## src/rtl/switch_ingress_queue.sv

```systemverilog
// Ingress FIFO feeding one switch port: filters self-loop/empty-target packets, first-word-fall-through head.
// Optional macro SWITCH_INGRESS_DROP_CNT_EN adds a saturating drop_cnt output.
module switch_ingress_queue #(
  parameter int PORT_ID = 0,
  parameter int DEPTH   = 4,
  localparam int PW     = $clog2(DEPTH),
  localparam int CW     = $clog2(DEPTH + 1)
) (
  input  logic          clk,
  input  logic          rst,
  input  logic          in_valid,
  output logic          in_ready,
  input  logic [1:0]    in_source,
  input  logic [3:0]    in_target,
  input  logic [7:0]    in_data,
  output logic          out_valid,
  input  logic          out_ready,
  output logic [1:0]    out_source,
  output logic [3:0]    out_target,
  output logic [7:0]    out_data,
`ifdef SWITCH_INGRESS_DROP_CNT_EN
  output logic [7:0]    drop_cnt,
`endif
  output logic [CW-1:0] count
);

  localparam logic [1:0]    PORT_IDX  = PORT_ID[1:0];
  localparam logic [CW-1:0] FULL_CNT  = CW'(DEPTH);
  localparam logic [PW-1:0] LAST_PTR  = PW'(DEPTH - 1);

  logic [13:0]   mem_r [DEPTH];
  logic [PW-1:0] wr_ptr_r;
  logic [PW-1:0] rd_ptr_r;
  logic [CW-1:0] count_r;

  logic          in_ready_s;
  logic          drop_s;
  logic          store_s;
  logic          pop_s;
  logic          not_empty_s;
  logic [PW-1:0] wr_ptr_nxt_s;
  logic [PW-1:0] rd_ptr_nxt_s;
  logic [CW-1:0] count_nxt_s;
  logic [13:0]   head_s;

  // Handshake decode, drop filter and next-state for pointers and occupancy
  always_comb begin
    not_empty_s  = (count_r != {CW{1'b0}});
    in_ready_s   = !rst && (count_r != FULL_CNT);
    drop_s       = (in_target == 4'b0000) || in_target[PORT_IDX];
    store_s      = in_valid && in_ready_s && !drop_s;
    pop_s        = not_empty_s && out_ready;
    wr_ptr_nxt_s = wr_ptr_r;
    rd_ptr_nxt_s = rd_ptr_r;
    count_nxt_s  = count_r;
    if (store_s) begin
      wr_ptr_nxt_s = (wr_ptr_r == LAST_PTR) ? {PW{1'b0}} : wr_ptr_r + PW'(1);
    end else begin
      wr_ptr_nxt_s = wr_ptr_r;
    end
    if (pop_s) begin
      rd_ptr_nxt_s = (rd_ptr_r == LAST_PTR) ? {PW{1'b0}} : rd_ptr_r + PW'(1);
    end else begin
      rd_ptr_nxt_s = rd_ptr_r;
    end
    case ({store_s, pop_s})
      2'b10:   count_nxt_s = count_r + CW'(1);
      2'b01:   count_nxt_s = count_r - CW'(1);
      default: count_nxt_s = count_r;
    endcase
  end

  // Pointer and occupancy registers
  always_ff @(posedge clk) begin
    if (rst) begin
      wr_ptr_r <= {PW{1'b0}};
      rd_ptr_r <= {PW{1'b0}};
      count_r  <= {CW{1'b0}};
    end else begin
      wr_ptr_r <= wr_ptr_nxt_s;
      rd_ptr_r <= rd_ptr_nxt_s;
      count_r  <= count_nxt_s;
    end
  end

  // Packet storage; contents need no reset because the head is masked when empty
  always_ff @(posedge clk) begin
    if (store_s) begin
      mem_r[wr_ptr_r] <= {in_source, in_target, in_data};
    end
  end

  // Head presentation, forced to zero while the queue is empty
  always_comb begin
    if (not_empty_s) begin
      head_s = mem_r[rd_ptr_r];
    end else begin
      head_s = 14'h0000;
    end
  end

  assign in_ready   = in_ready_s;
  assign out_valid  = not_empty_s;
  assign out_source = head_s[13:12];
  assign out_target = head_s[11:8];
  assign out_data   = head_s[7:0];
  assign count      = count_r;

`ifdef SWITCH_INGRESS_DROP_CNT_EN
  logic [7:0] drop_cnt_r;

  // Saturating count of accepted-but-filtered packets
  always_ff @(posedge clk) begin
    if (rst) begin
      drop_cnt_r <= 8'h00;
    end else if (in_valid && in_ready_s && drop_s && (drop_cnt_r != 8'hFF)) begin
      drop_cnt_r <= drop_cnt_r + 8'h01;
    end else begin
      drop_cnt_r <= drop_cnt_r;
    end
  end

  assign drop_cnt = drop_cnt_r;
`endif

endmodule

```

## config.mk

```make
export PLATFORM = asap7
export DESIGN_NAME = switch_ingress_queue
export DESIGN_NICKNAME = d
export VERILOG_FILES = /design/src/rtl/switch_ingress_queue.sv
export SDC_FILE = /design/constraint.sdc
export NUM_CORES = 1
export LEC_CHECK = 0
export BUFFER_PORTS_ARGS = -buffer_cell BUFx2_ASAP7_75t_R
export CORE_MARGIN = 1.2
export CORE_UTILIZATION = 59
export CORNER = BC
export DETAILED_ROUTE_END_ITERATION = 8
export PLACE_DENSITY_LB_ADDON = 0.08
export REMOVE_ABC_BUFFERS = 1
export SETUP_SLACK_MARGIN = 30.0
export SLEW_MARGIN = 5
export SYNTH_ARGS = -nofsm -noshare
export SYNTH_HDL_FRONTEND = slang
export SYNTH_SLANG_ARGS = --single-unit
```

## constraint.sdc

```tcl
# times in ps, capacitances in fF
create_clock -name clk -period 260 [get_ports clk]
set_input_delay 0 -clock clk [delete_from_list [all_inputs] [get_ports clk]]
set_output_delay 0 -clock clk [all_outputs]
set_load 1 [all_outputs]
```

# [After elaboration in Yosys (flattened, before gate mapping)]
# Memory sizes are Yosys's and may differ from the RTL's. A register that Yosys moved wholly into a read port is not among the register bits.
# Cells that the tools add are included.
[word_totals] ff_bits=7 latchBits=0 ram_bits=56 romBits=0 inputBits=18 output_inout_bits=19 wordCells=31 mem_count=1
[op_classes] n_addsub=4 multipliers=0 div=0 magnitude_cmp=0 eq_ne=5 shifts=0 mux=8 bitwise=0 n_reduce_logical=10
[mem_list] name="mem_r" words=4 word_bits=14 rd=1 rd_ports_with_merged_regs=1 write_ports=1 line_no="31" source="logic [13:0] mem_r [DEPTH];"
[op_table] operator="14-bit 2-to-1 mux" count=1
[op_table] operator="2-bit 2-to-1 mux" count=4
[op_table] operator="2-bit == test (second input constant)" count=3
[op_table] operator="3-bit one-hot mux with 2 select lines" count=1
[op_table] operator="2-bit by 1-bit adder with 2-bit output (second input constant)" count=2
[op_table] operator="1-bit logical AND" count=4
[op_table] operator="4-bit zero test" count=1
[op_table] operator="3-bit by 1-bit adder with 3-bit output (second input constant)" count=1
[op_table] operator="3-bit != test (second input constant)" count=1
[op_table] operator="3-bit nonzero test" count=1
[op_table] operator="3-bit by 1-bit subtractor with 3-bit output (second input constant)" count=1
[op_table] operator="2-bit by 1-bit == test with 1-bit output (second input constant)" count=1
[op_table] operator="1-bit zero test" count=2
[op_table] operator="1-bit 2-to-1 mux" count=2
[op_table] operator="2-bit nonzero test" count=1
[op_table] operator="1-bit logical OR" count=1

# [Logic depth before layout (Yosys ltp)]
# Gate-level depths: netlist (run 1).
[depth] word_depth=6 mapped_depth=8 mapped_depth_nobuf=5

# [Least setup slack after synthesis (run 1)]
# Ideal clock, no wire load.
[synth_timing] path_type="register -> register" startpoint="register count_r[1] (netlist: count[1])" endpoint="memory mem_r[2][7]" setup_ps=15.0 arrival_ps=178.6 required_time_ps=245.0 slack_ps=66.3 path_stages_with_launch=8 period_less_slack_ps=193.7 path_cell_list="DFFHQNx1 -> AND2x4 -> AO21x2 -> INVx2 -> BUFx6f -> AND4x2 -> BUFx6f -> OA21x2"
[synth_via] elab_chain_len=6
[synth_lines] item="start, declared" line_no="34" source="logic [CW-1:0] count_r;"
[synth_lines] item="start signal, assigned" line_no="78" source="count_r <= {CW{1'b0}};"
[synth_lines] item="start signal, assigned" line_no="82" source="count_r <= count_nxt_s;"
[synth_lines] item="3-bit != test" line_no="49" source="in_ready_s = !rst && (count_r != FULL_CNT);"
[synth_lines] item="1-bit logical AND" line_no="49"
[synth_lines] item="1-bit logical AND (2 in series)" line_no="51" source="store_s = in_valid && in_ready_s && !drop_s;"
[synth_lines] item="1-bit 2-to-1 mux" line_no="88" source="if (store_s) begin"
[synth_lines] item="1-bit 2-to-1 mux (not written as such)" line_no="89" source="mem_r[wr_ptr_r] <= {in_source, in_target, in_data};"
[synth_lines] item="end, declared" line_no="31"
# No other way between the ends.

==> impl_metrics.env, run 1 <==
export IMPL_status="complete, no violations"
export IMPL_gp_congestion=0.5390
export IMPL_ir_worst_vdd_uv=4492
export IMPL_grt_first_pass_wirelength_um=1634
export IMPL_grt_util_m2_pct=21.93
export IMPL_die_w_um=11.45
export IMPL_yosys_register_bits=65
export IMPL_finalSetupViolations=0
export IMPL_cts_made_buffers=9
export IMPL_fin_crit_ps=231.1
export IMPL_rr_worst_depth=5
export IMPL_post_route_period_util_pct=88.88
export IMPL_final_common_cell="BUFx2"
export IMPL_synth_top_area_cell="DFFHQNx1"
export IMPL_holdCritStartpoint="in_valid"
export IMPL_cp_start_kind="flip-flop"
export IMPL_tns_ps=0
export IMPL_wl_per_cell_um=1.970
export IMPL_r2r_end="mem_r[0][7]"
export IMPL_cts_tree="built"
export IMPL_synth_flop_cell="DFFHQNx1"
export IMPL_synth_cell_types=28
export IMPL_maxCapViolCount=0
export IMPL_swShare_pct=26.44
export IMPL_grt_pass1_vias=3497
export IMPL_nets=456
export IMPL_clk_latency_ps=45
export IMPL_busiest_layer="M2"
export IMPL_tightest_slew_ps=139.0
export IMPL_wl_um=995
export IMPL_dr_pass1_iters=4
export IMPL_seq_area_frac_synth_pct=39.26
export IMPL_leakagePower_nw=34.21
export IMPL_dr_wl_m3_um=489
export IMPL_synth_xor_area_share_pct=0.3322
export IMPL_slew_violations=0
export IMPL_wl_m2_um=385
export IMPL_clkPwrFrac_pct=28.6
export IMPL_path_clk_slew_ps=23
export IMPL_async_reset_ff_share_pct=0
export IMPL_h_tree_depth=3
export IMPL_grt_overflow_total=0
export IMPL_io_pins=37
export IMPL_wl_m4_um=91
export IMPL_yosys_area_share_simple_pct=23.32
export IMPL_layout_common_cells="81 x BUFx2, 65 x DFFHQNx1, 63 x INVx1"
export IMPL_placementRows=32
export IMPL_holdPathEnd="count[2]"
export IMPL_finalHoldViolCount=0
export IMPL_grtUsagem3_pct=18.79
export IMPL_p_int_mw=0.7069
export IMPL_powerDensity_nw_per_um2=17570
export IMPL_fin_hold_ws_ps=2.448
export IMPL_cp_required_ps=260
export IMPL_finalClockSkew_ps=2.707
export IMPL_ys_warn_count=1
export IMPL_synth_adder_area_share_pct=0
export IMPL_rsz0062_at_grt="false"
export IMPL_ant_nets=0
export IMPL_drc_errors=0
export IMPL_area_growth_pct=13.29
export IMPL_hold_depth=5
export IMPL_mappedNetlistArea_um2=48.27
export IMPL_p_comb_share_pct=20.9
export IMPL_hold_path_class="input pin to flip-flop"
export IMPL_finish_utilization_pct=70.61
export IMPL_preCtsSetupSlack_ps=37.14
export IMPL_synth_compound_area_share_pct=24.71
export IMPL_fp_dieH_um=11.45
export IMPL_slew_headroom_pct=56.56
export IMPL_core_um2=77.45
export IMPL_io_buffers=36
export IMPL_drt_iter0_drc=130
export IMPL_syn_area_per_cell_um2=0.1257
export IMPL_synth_top_area_share_pct=39.26
export IMPL_track_usage_pct=9.450
export IMPL_synth_comb_area_leader="compound AO/OA/AOI/OAI gates"
export IMPL_grt_max_degree=57
export IMPL_num_antenna_cells=0
export IMPL_pwr_share_seq_pct=50.5
export IMPL_hpwl_um=584.4
export IMPL_cts_max_path_buffers=2
export IMPL_drive_gt1_share_pct=44.90
export IMPL_crit_arrival_ps=231
export IMPL_clkSinkCount=65
export IMPL_critical_path_class="flip-flop to output port"
export IMPL_reg2reg_slack_ps=37
export IMPL_via_per_inst=7.380
export IMPL_fmax_mhz=4327
export IMPL_grtUsagem4_pct=2.182
export IMPL_fin_ws_ps=28.91
export IMPL_post_synth_main_area_contributors="DFFHQNx1 39%, OA21x2 12%, OR5x1 9.7%"
export IMPL_critPathCaptureType="output port"
export IMPL_cts_root_buffer="BUFx2"
export IMPL_start_util_pct=62.33
export IMPL_r2r_start="count[1]"
export IMPL_vias=3727
export IMPL_dieArea_um2=131.0
export IMPL_synthCells=384
export IMPL_p_sw_mw=0.2542
export IMPL_path_max_fanout=56
flip-flops by register name, indices dropped and copies added, names as in the netlist, named ones only:
name and flops:
count 3, mem_r 56, rd_ptr_r 2, wr_ptr_r 2
worst max-delay path by stage:
stage / to / cells after the start
CTS: mem_r[0][7] / 5
global route: mem_r[0][7] / 5
global placement: mem_r[0][10] / 5
detailed placement: mem_r[0][10] / 5
finish: out_target[3] / 4
floorplan: mem_r[0][10] / 3
Yosys cell counts, types with 3 or more instances:
| cell | count |
|---|---|
| DFFHQNx1 | 65 |
| INVx1 | 63 |
| OA21x2 | 57 |
| OR5x1 | 40 |
| BUFx2 | 31 |
| NAND2x1 | 30 |
| OA211x2 | 29 |
| AND5x1 | 13 |
| AO21x1 | 9 |
| AO21x2 | 7 |
| AOI21x1 | 4 |
| BUFx6f | 4 |
| NOR2x1 | 4 |
| NOR3x1 | 4 |
| BUFx3 | 3 |
| OR3x1 | 3 |
layout make-up:
| type | count | area, µm² |
|---|---|---|
| timing repair buffer | 81 | 6.065 |
| clock inverter | 1 | 0.07290 |
| tap | 64 | 1.866 |
| inverter | 65 | 2.872 |
| multi-input combinational | 216 | 23.34 |
| clock buffer | 13 | 1.516 |
| sequential | 65 | 18.95 |
| fill | 419 | 22.76 |
kinds of logic (layout without fill, tap and decap cells):
family | Yosys count | after routing
XOR/XNOR | 1 | 1
AO/OA/AOI/OAI | 110 | 110
AND/OR/NAND/NOR | 105 | 105
buffers and inverters | 103 | 160
flip-flops | 65 | 65
power groups by stage:
stage	logic (mW)	clock network [mW]	registers (mW)
6_report	0.201	0.275	0.485
5_1_grt	0.212	0.286	0.488
4_1_cts	0.200	0.272	0.486
3_5_place_dp	0.188	0	0.501
3_3_place_gp	0.186	0	0.500
2_1_floorplan	0.148	0	0.502
through the flow:
stage	cell area, µm²	total power [mW]	cells
after floorplan	45.17	0.6502	346
after global placement	50.53	0.6862	456
after detailed placement	50.53	0.6886	456
after CTS	54.68	0.9579	505
after global routing	54.69	0.9864	505
final	54.69	0.9611	505
what timing repair did:
action,CTS,global route
setup buffers,0,0
endpoints found under the setup margin,0,8
resized for setup,0,1
hold endpoints to repair,61,0
hold buffers,35,0
per-layer routing:
layer	vias to the layer above	part of all wire, %
M4	31	9.1
M6	0	0
M1	1481	-
M3	236	49
M2	1979	39
M5	0	2.8
M7	-	0
critical path: stages (launching register included):
cell      delay [ps]
DFFHQNx1          37
BUFx4             37
OA211x2           47
OA21x2            17
BUFx2             13
No activity file was read; power rests on OpenSTA's default activity.
==> run 2, diff against run 1 <==
--- a/config.mk
+++ b/config.mk
@@ -10,7 +10,7 @@
 export CORE_UTILIZATION = 59
 export CORNER = BC
 export DETAILED_ROUTE_END_ITERATION = 8
-export PLACE_DENSITY_LB_ADDON = 0.08
+export PLACE_DENSITY = 0.89
 export REMOVE_ABC_BUFFERS = 1
 export SETUP_SLACK_MARGIN = 30.0
 export SLEW_MARGIN = 5
==> run 2 against run 1 <==
Net effect: hold slack worse by 1.2 ps; sequential share of layout area shrank 0.22 points; count of clock-buffer cells in the layout grew 2; setup slack got worse by 12 ps; die area unchanged; sequential power is essentially flat; clock skew rose by 1.3 ps; via count is 1.2% higher; clock power up 22%.
==> impl_metrics.env, run 2 (same netlist as run 1, synthesis figures left out) <==
export IMPL_status="complete, no violations"
export IMPL_dr_wl_m3_um=507
export IMPL_path_buf_inv=2
export IMPL_start_util_pct=62.33
export IMPL_design_area_um2=55.04
export IMPL_drt_iter0_drc=145
export IMPL_crit_chain="BUFx4f -> OA211x2 -> OA21x2 -> BUFx2"
export IMPL_tightest_slew_ps=172.8
export IMPL_area_growth_pct=14.01
export IMPL_p_comb_share_pct=19.7
export IMPL_cts_made_buffers=9
export IMPL_post_route_period_util_pct=93.35
export IMPL_wl_m4_um=118
export IMPL_slew_headroom_pct=46.00
export IMPL_cpPeakStageDelay_ps=52
export IMPL_track_usage_pct=9.285
export IMPL_finalClockSkew_ps=3.963
export IMPL_fin_crit_ps=242.7
export IMPL_vias=3773
export IMPL_wl_per_cell_um=1.984
export IMPL_powerDensity_nw_per_um2=18610
export IMPL_swShare_pct=25.82
export IMPL_maxCapViolCount=0
export IMPL_clkSinkCount=65
export IMPL_drc_errors=0
export IMPL_leakagePower_nw=34.67
export IMPL_wl_um=1000
export IMPL_fp_dieH_um=11.45
export IMPL_clk_latency_ps=46
export IMPL_dieArea_um2=131.0
export IMPL_via_per_inst=7.486
export IMPL_ir_worst_vdd_uv=6025
export IMPL_grt_first_pass_wirelength_um=1625
export IMPL_placementRows=32
export IMPL_cp_start_kind="flip-flop"
export IMPL_dr_pass1_iters=6
export IMPL_ant_nets=0
export IMPL_layout_common_cells="80 x BUFx2, 65 x DFFHQNx1, 63 x INVx1"
export IMPL_path_max_fanout=56
export IMPL_critical_path_class="flip-flop to output port"
export IMPL_io_buffers=36
export IMPL_fmax_mhz=4120
export IMPL_nets=453
export IMPL_grt_pass1_vias=3473
export IMPL_cts_max_path_buffers=2
export IMPL_grt_overflow_total=0
export IMPL_placed_area_um2=50.42
export IMPL_grt_max_degree=57
export IMPL_hold_path_class="input pin to flip-flop"
export IMPL_cp_top_family="compound AO/OA/AOI/OAI gates"
export IMPL_slew_violations=0
export IMPL_critPathSlowestCell="OA211x2"
export IMPL_cts_root_buffer="BUFx2"
export IMPL_largest_register_ffs=56
export IMPL_regMostFlops="mem_r"
export IMPL_clkPwrFrac_pct=32.8
export IMPL_cts_tree="built"
export IMPL_finalHoldViolCount=0
export IMPL_preCtsSetupSlack_ps=36.29
export IMPL_crit_arrival_ps=243
export IMPL_core_um2=77.45
export IMPL_p_sw_mw=0.2644
export IMPL_pwr_share_seq_pct=47.5
export IMPL_rsz0062_at_grt="false"
export IMPL_drive_gt1_share_pct=45.23
export IMPL_wl_m2_um=348
export IMPL_tns_ps=0
export IMPL_hpwl_um=611.7
export IMPL_num_antenna_cells=0
export IMPL_cp_required_ps=260
export IMPL_finalSetupViolations=0
export IMPL_io_pins=37
export IMPL_p_int_mw=0.7596
export IMPL_path_clk_slew_ps=26
export IMPL_fin_ws_ps=17.30
export IMPL_die_w_um=11.45
export IMPL_gp_congestion=0.5517
export IMPL_final_common_cell="BUFx2"
export IMPL_critPathCaptureType="output port"
export IMPL_h_tree_depth=3
run 2: changes by cell type in the layout (fill, tap and decap cells not counted):
cell    delta
OR4x2      +1
BUFx3      -3
BUFx4      -1
BUFx12     +2
AND4x2     +1
BUFx4f     +1
OR4x1      -1
INVx3      -1
INVx5      +1
BUFx6f     +1
AND4x1     -1
BUFx2      -1
run 2: layer usage:
metal | track usage, % | vias up | part of all wire, %
M3 | 19.27 | 276 | 51
M5 | 2.471 | 2 | 2.4
M6 | 0 | 0 | 0.10
M7 | 0 | - | 0
M1 | - | 1477 | -
M2 | 20.52 | 1974 | 35
M4 | 2.630 | 44 | 12
run 2: layout make-up:
class                      instances  area, µm²
clock inverter                     1     0.1021
clock buffer                      15      1.983
inverter                          65      2.872
tap                               64      1.866
sequential                        65      18.95
multi-input combinational        216      23.37
fill                             381      22.41
timing repair buffer              78      5.890
run 2: metrics by stage:
stage	power (mW)	util [%]	instances	hold slack [ps]
floorplan	0.6502	-	346	-5.266
global placement	0.6859	65.10	454	13.98
detailed placement	0.6895	65.10	454	14.81
CTS	1.022	70.99	504	0.3622
global route	1.048	71.07	504	0.3827
finish	1.024	71.07	504	1.295
run 2: path summary, 6_finish.rpt:
check,cells after the start,to,from,slack [ps]
max,4,out_target[2],flip-flop,17
min,5,rd_ptr_r[0],rst,1
max reg2reg,5,mem_r[0][7],count[1],36
min reg2reg,1,mem_r[0][8],mem_r[0][8],36
run 2: power groups by stage:
stage / clock (mW) / combinational, mW / sequential (mW)
final: 0.336 / 0.201 / 0.486
after global routing: 0.347 / 0.211 / 0.489
after CTS: 0.335 / 0.200 / 0.486
after detailed placement: 0 / 0.189 / 0.501
after global placement: 0 / 0.185 / 0.501
after floorplan: 0 / 0.148 / 0.502
run 2: timing repair:
| action | CTS | global route |
|---|---|---|
| hold buffers | 34 | 0 |
| hold endpoints to repair | 61 | 0 |
| setup buffers | 0 | 0 |
| endpoints found under the setup margin | 0 | 27 |
| resized for setup | 0 | 4 |
run 2: worst register-to-register path, delay by kind of cell (launching register included):
| kind | cells | stage delay (ps) |
|---|---|---|
| buf+inv | 1 | 29 |
| simple gates | 2 | 94 |
| compound gates | 2 | 44 |
| flops | 1 | 56 |
==> run 3, diff against run 2 <==
==> constraint.sdc (replaced) <==
# times in ps, capacitances in fF
create_clock -name clk -period 230 [get_ports clk]
set_input_delay 0 -clock clk [delete_from_list [all_inputs] [get_ports clk]]
set_output_delay 0 -clock clk [all_outputs]
set_load 1 [all_outputs]
==> run 3 against run 2 <==
Net effect: hold slack better by 2.3 ps; largest cell class unchanged; global-route usage fell by 0.23 points; sequential cell count unchanged; register-to-register slack about the same; sequential power is 13% higher; sequential share of layout area fell by 0.093 points; setup slack gained 17 ps.
==> impl_metrics.env, run 3 (same netlist as run 1, synthesis figures left out) <==
export IMPL_status="complete, no violations"
export IMPL_cts_tree="built"
export IMPL_drt_iter0_drc=155
export IMPL_cp_required_ps=230
export IMPL_start_util_pct=62.33
export IMPL_dr_wl_m3_um=503
export IMPL_dieArea_um2=131.0
export IMPL_grt_overflow_total=0
export IMPL_path_max_fanout=14
export IMPL_rsz0062_at_grt="true"
export IMPL_clk_latency_ps=45
export IMPL_finalHoldViolCount=0
export IMPL_crit_chain="BUFx4 -> NAND2x1 -> OA211x2 -> OA21x2 -> BUFx2"
export IMPL_ir_worst_vdd_uv=4331
export IMPL_core_um2=77.45
export IMPL_num_fill_cells=374
export IMPL_cts_made_buffers=9
export IMPL_wl_um=1025
export IMPL_cts_root_buffer="BUFx2"
export IMPL_via_per_inst=7.562
export IMPL_ant_nets=0
export IMPL_grt_pass1_vias=3356
export IMPL_regMostFlops="mem_r"
export IMPL_grt_first_pass_wirelength_um=1573
export IMPL_wl_m2_um=346
export IMPL_path_clk_slew_ps=24
export IMPL_wl_per_cell_um=2.006
export IMPL_slew_headroom_pct=70.67
export IMPL_track_usage_pct=9.058
export IMPL_cts_max_path_buffers=2
export IMPL_slew_violations=0
export IMPL_largest_register_ffs=56
export IMPL_h_tree_depth=3
export IMPL_vias=3864
export IMPL_io_pins=37
export IMPL_fmax_mhz=5118
export IMPL_drc_errors=0
export IMPL_fin_crit_ps=195.4
export IMPL_critPathSlowestCell="DFFHQNx2"
export IMPL_finish_utilization_pct=71.37
export IMPL_die_w_um=11.45
export IMPL_crit_arrival_ps=195
export IMPL_critical_path_class="flip-flop to output port"
export IMPL_clkSinkCount=65
export IMPL_hold_path_class="input pin to flip-flop"
export IMPL_cpPeakStageDelay_ps=52
export IMPL_grt_max_degree=57
export IMPL_hpwl_um=591.9
export IMPL_wl_m4_um=137
export IMPL_post_route_period_util_pct=84.95
export IMPL_finalClockSkew_ps=2.667
export IMPL_powerDensity_nw_per_um2=18820
export IMPL_finalSetupViolations=0
export IMPL_critPathCaptureType="output port"
export IMPL_num_antenna_cells=0
export IMPL_drive_gt1_share_pct=46.31
export IMPL_placementRows=32
export IMPL_postCtsSetupRepairBufs=0
export IMPL_fp_dieH_um=11.45
export IMPL_cp_start_kind="flip-flop"
export IMPL_area_growth_pct=14.50
export IMPL_gp_congestion=0.5620
export IMPL_layout_common_cells="81 x BUFx2, 63 x DFFHQNx1, 62 x INVx1"
export IMPL_dr_pass1_iters=4
export IMPL_tightest_slew_ps=93.84
export IMPL_tns_ps=0
export IMPL_io_buffers=36
export IMPL_nets=461
export IMPL_final_common_cell="BUFx2"
export IMPL_leakagePower_nw=35.61
export IMPL_maxCapViolCount=0
export IMPL_fin_hold_ws_ps=3.605
run 3: changes by cell type in the layout (fill, tap and decap cells not counted), moves of 2 or more:
cell	change
DFFHQNx1	-2
DFFHQNx2	+2
BUFx3	+4
INVx3	+2
run 3: critical path: cells and delay by family (launching register included):
kind	cells	cell delay [ps]
and+or+nand+nor	1	7
buffers and inverters	2	45
AOI/OAI and AO/OA	2	42
DFF	1	52
run 3: repair_timing:
| action | in CTS | in global routing |
|---|---|---|
| hold buffers | 34 | 0 |
| gates cloned | 0 | 3 |
| endpoints found under the setup margin | 13 | 21 |
| pin swaps | 0 | 3 |
| endpoints found under the hold margin | 61 | 0 |
| resized for setup | 2 | 10 |
run 3: layout make-up:
type | instances | area [µm²] | area share (%)
clock buffer | 13 | 1.152 | 2.084
clock inverter | 2 | 0.1458 | 0.2638
inverter | 65 | 2.887 | 5.223
multi-input combinational | 217 | 23.46 | 42.44
sequential | 65 | 18.98 | 34.34
tap | 64 | 1.866 | 3.376
timing repair buffer | 85 | 6.780 | 12.27
run 3: report_power, final:
group | total, mW | internal [mW] | switching, mW
Clock | 0.260 | 0.107 | 0.153
Combinational | 0.231 | 0.132 | 0.0989
Sequential | 0.549 | 0.512 | 0.0370
run 3: final timing paths:
kind,start,end,slack [ps],cells after the start
worst min register to register,mem_r[0][8],mem_r[0][8],36,1
worst max register to register,count[2],mem_r[1][12],36,5
worst min-delay path,in_data[5],mem_r[3][5],4,4
worst max-delay path,flip-flop,out_data[1],35,5
run 3: layer usage:
metal | up-vias | global-route usage [%] | part of all wire, %
M5 | 0 | 3.644 | 3.7
M3 | 354 | 17.83 | 49
M7 | - | 0 | 0
M6 | 0 | 0 | 0
M2 | 1970 | 20.56 | 34
M4 | 45 | 2.062 | 13
M1 | 1495 | - | -
run 3: through the flow:
step,instances,power (mW),cell area [µm²],setup WS [ps]
2_1_floorplan,346,0.7350,45.17,-24.72
3_3_place_gp,459,0.7763,50.91,21.23
3_5_place_dp,459,0.7804,50.91,16.29
4_1_cts,508,1.034,54.72,32.86
5_1_grt,511,1.067,55.27,28.72
6_report,511,1.040,55.27,34.61
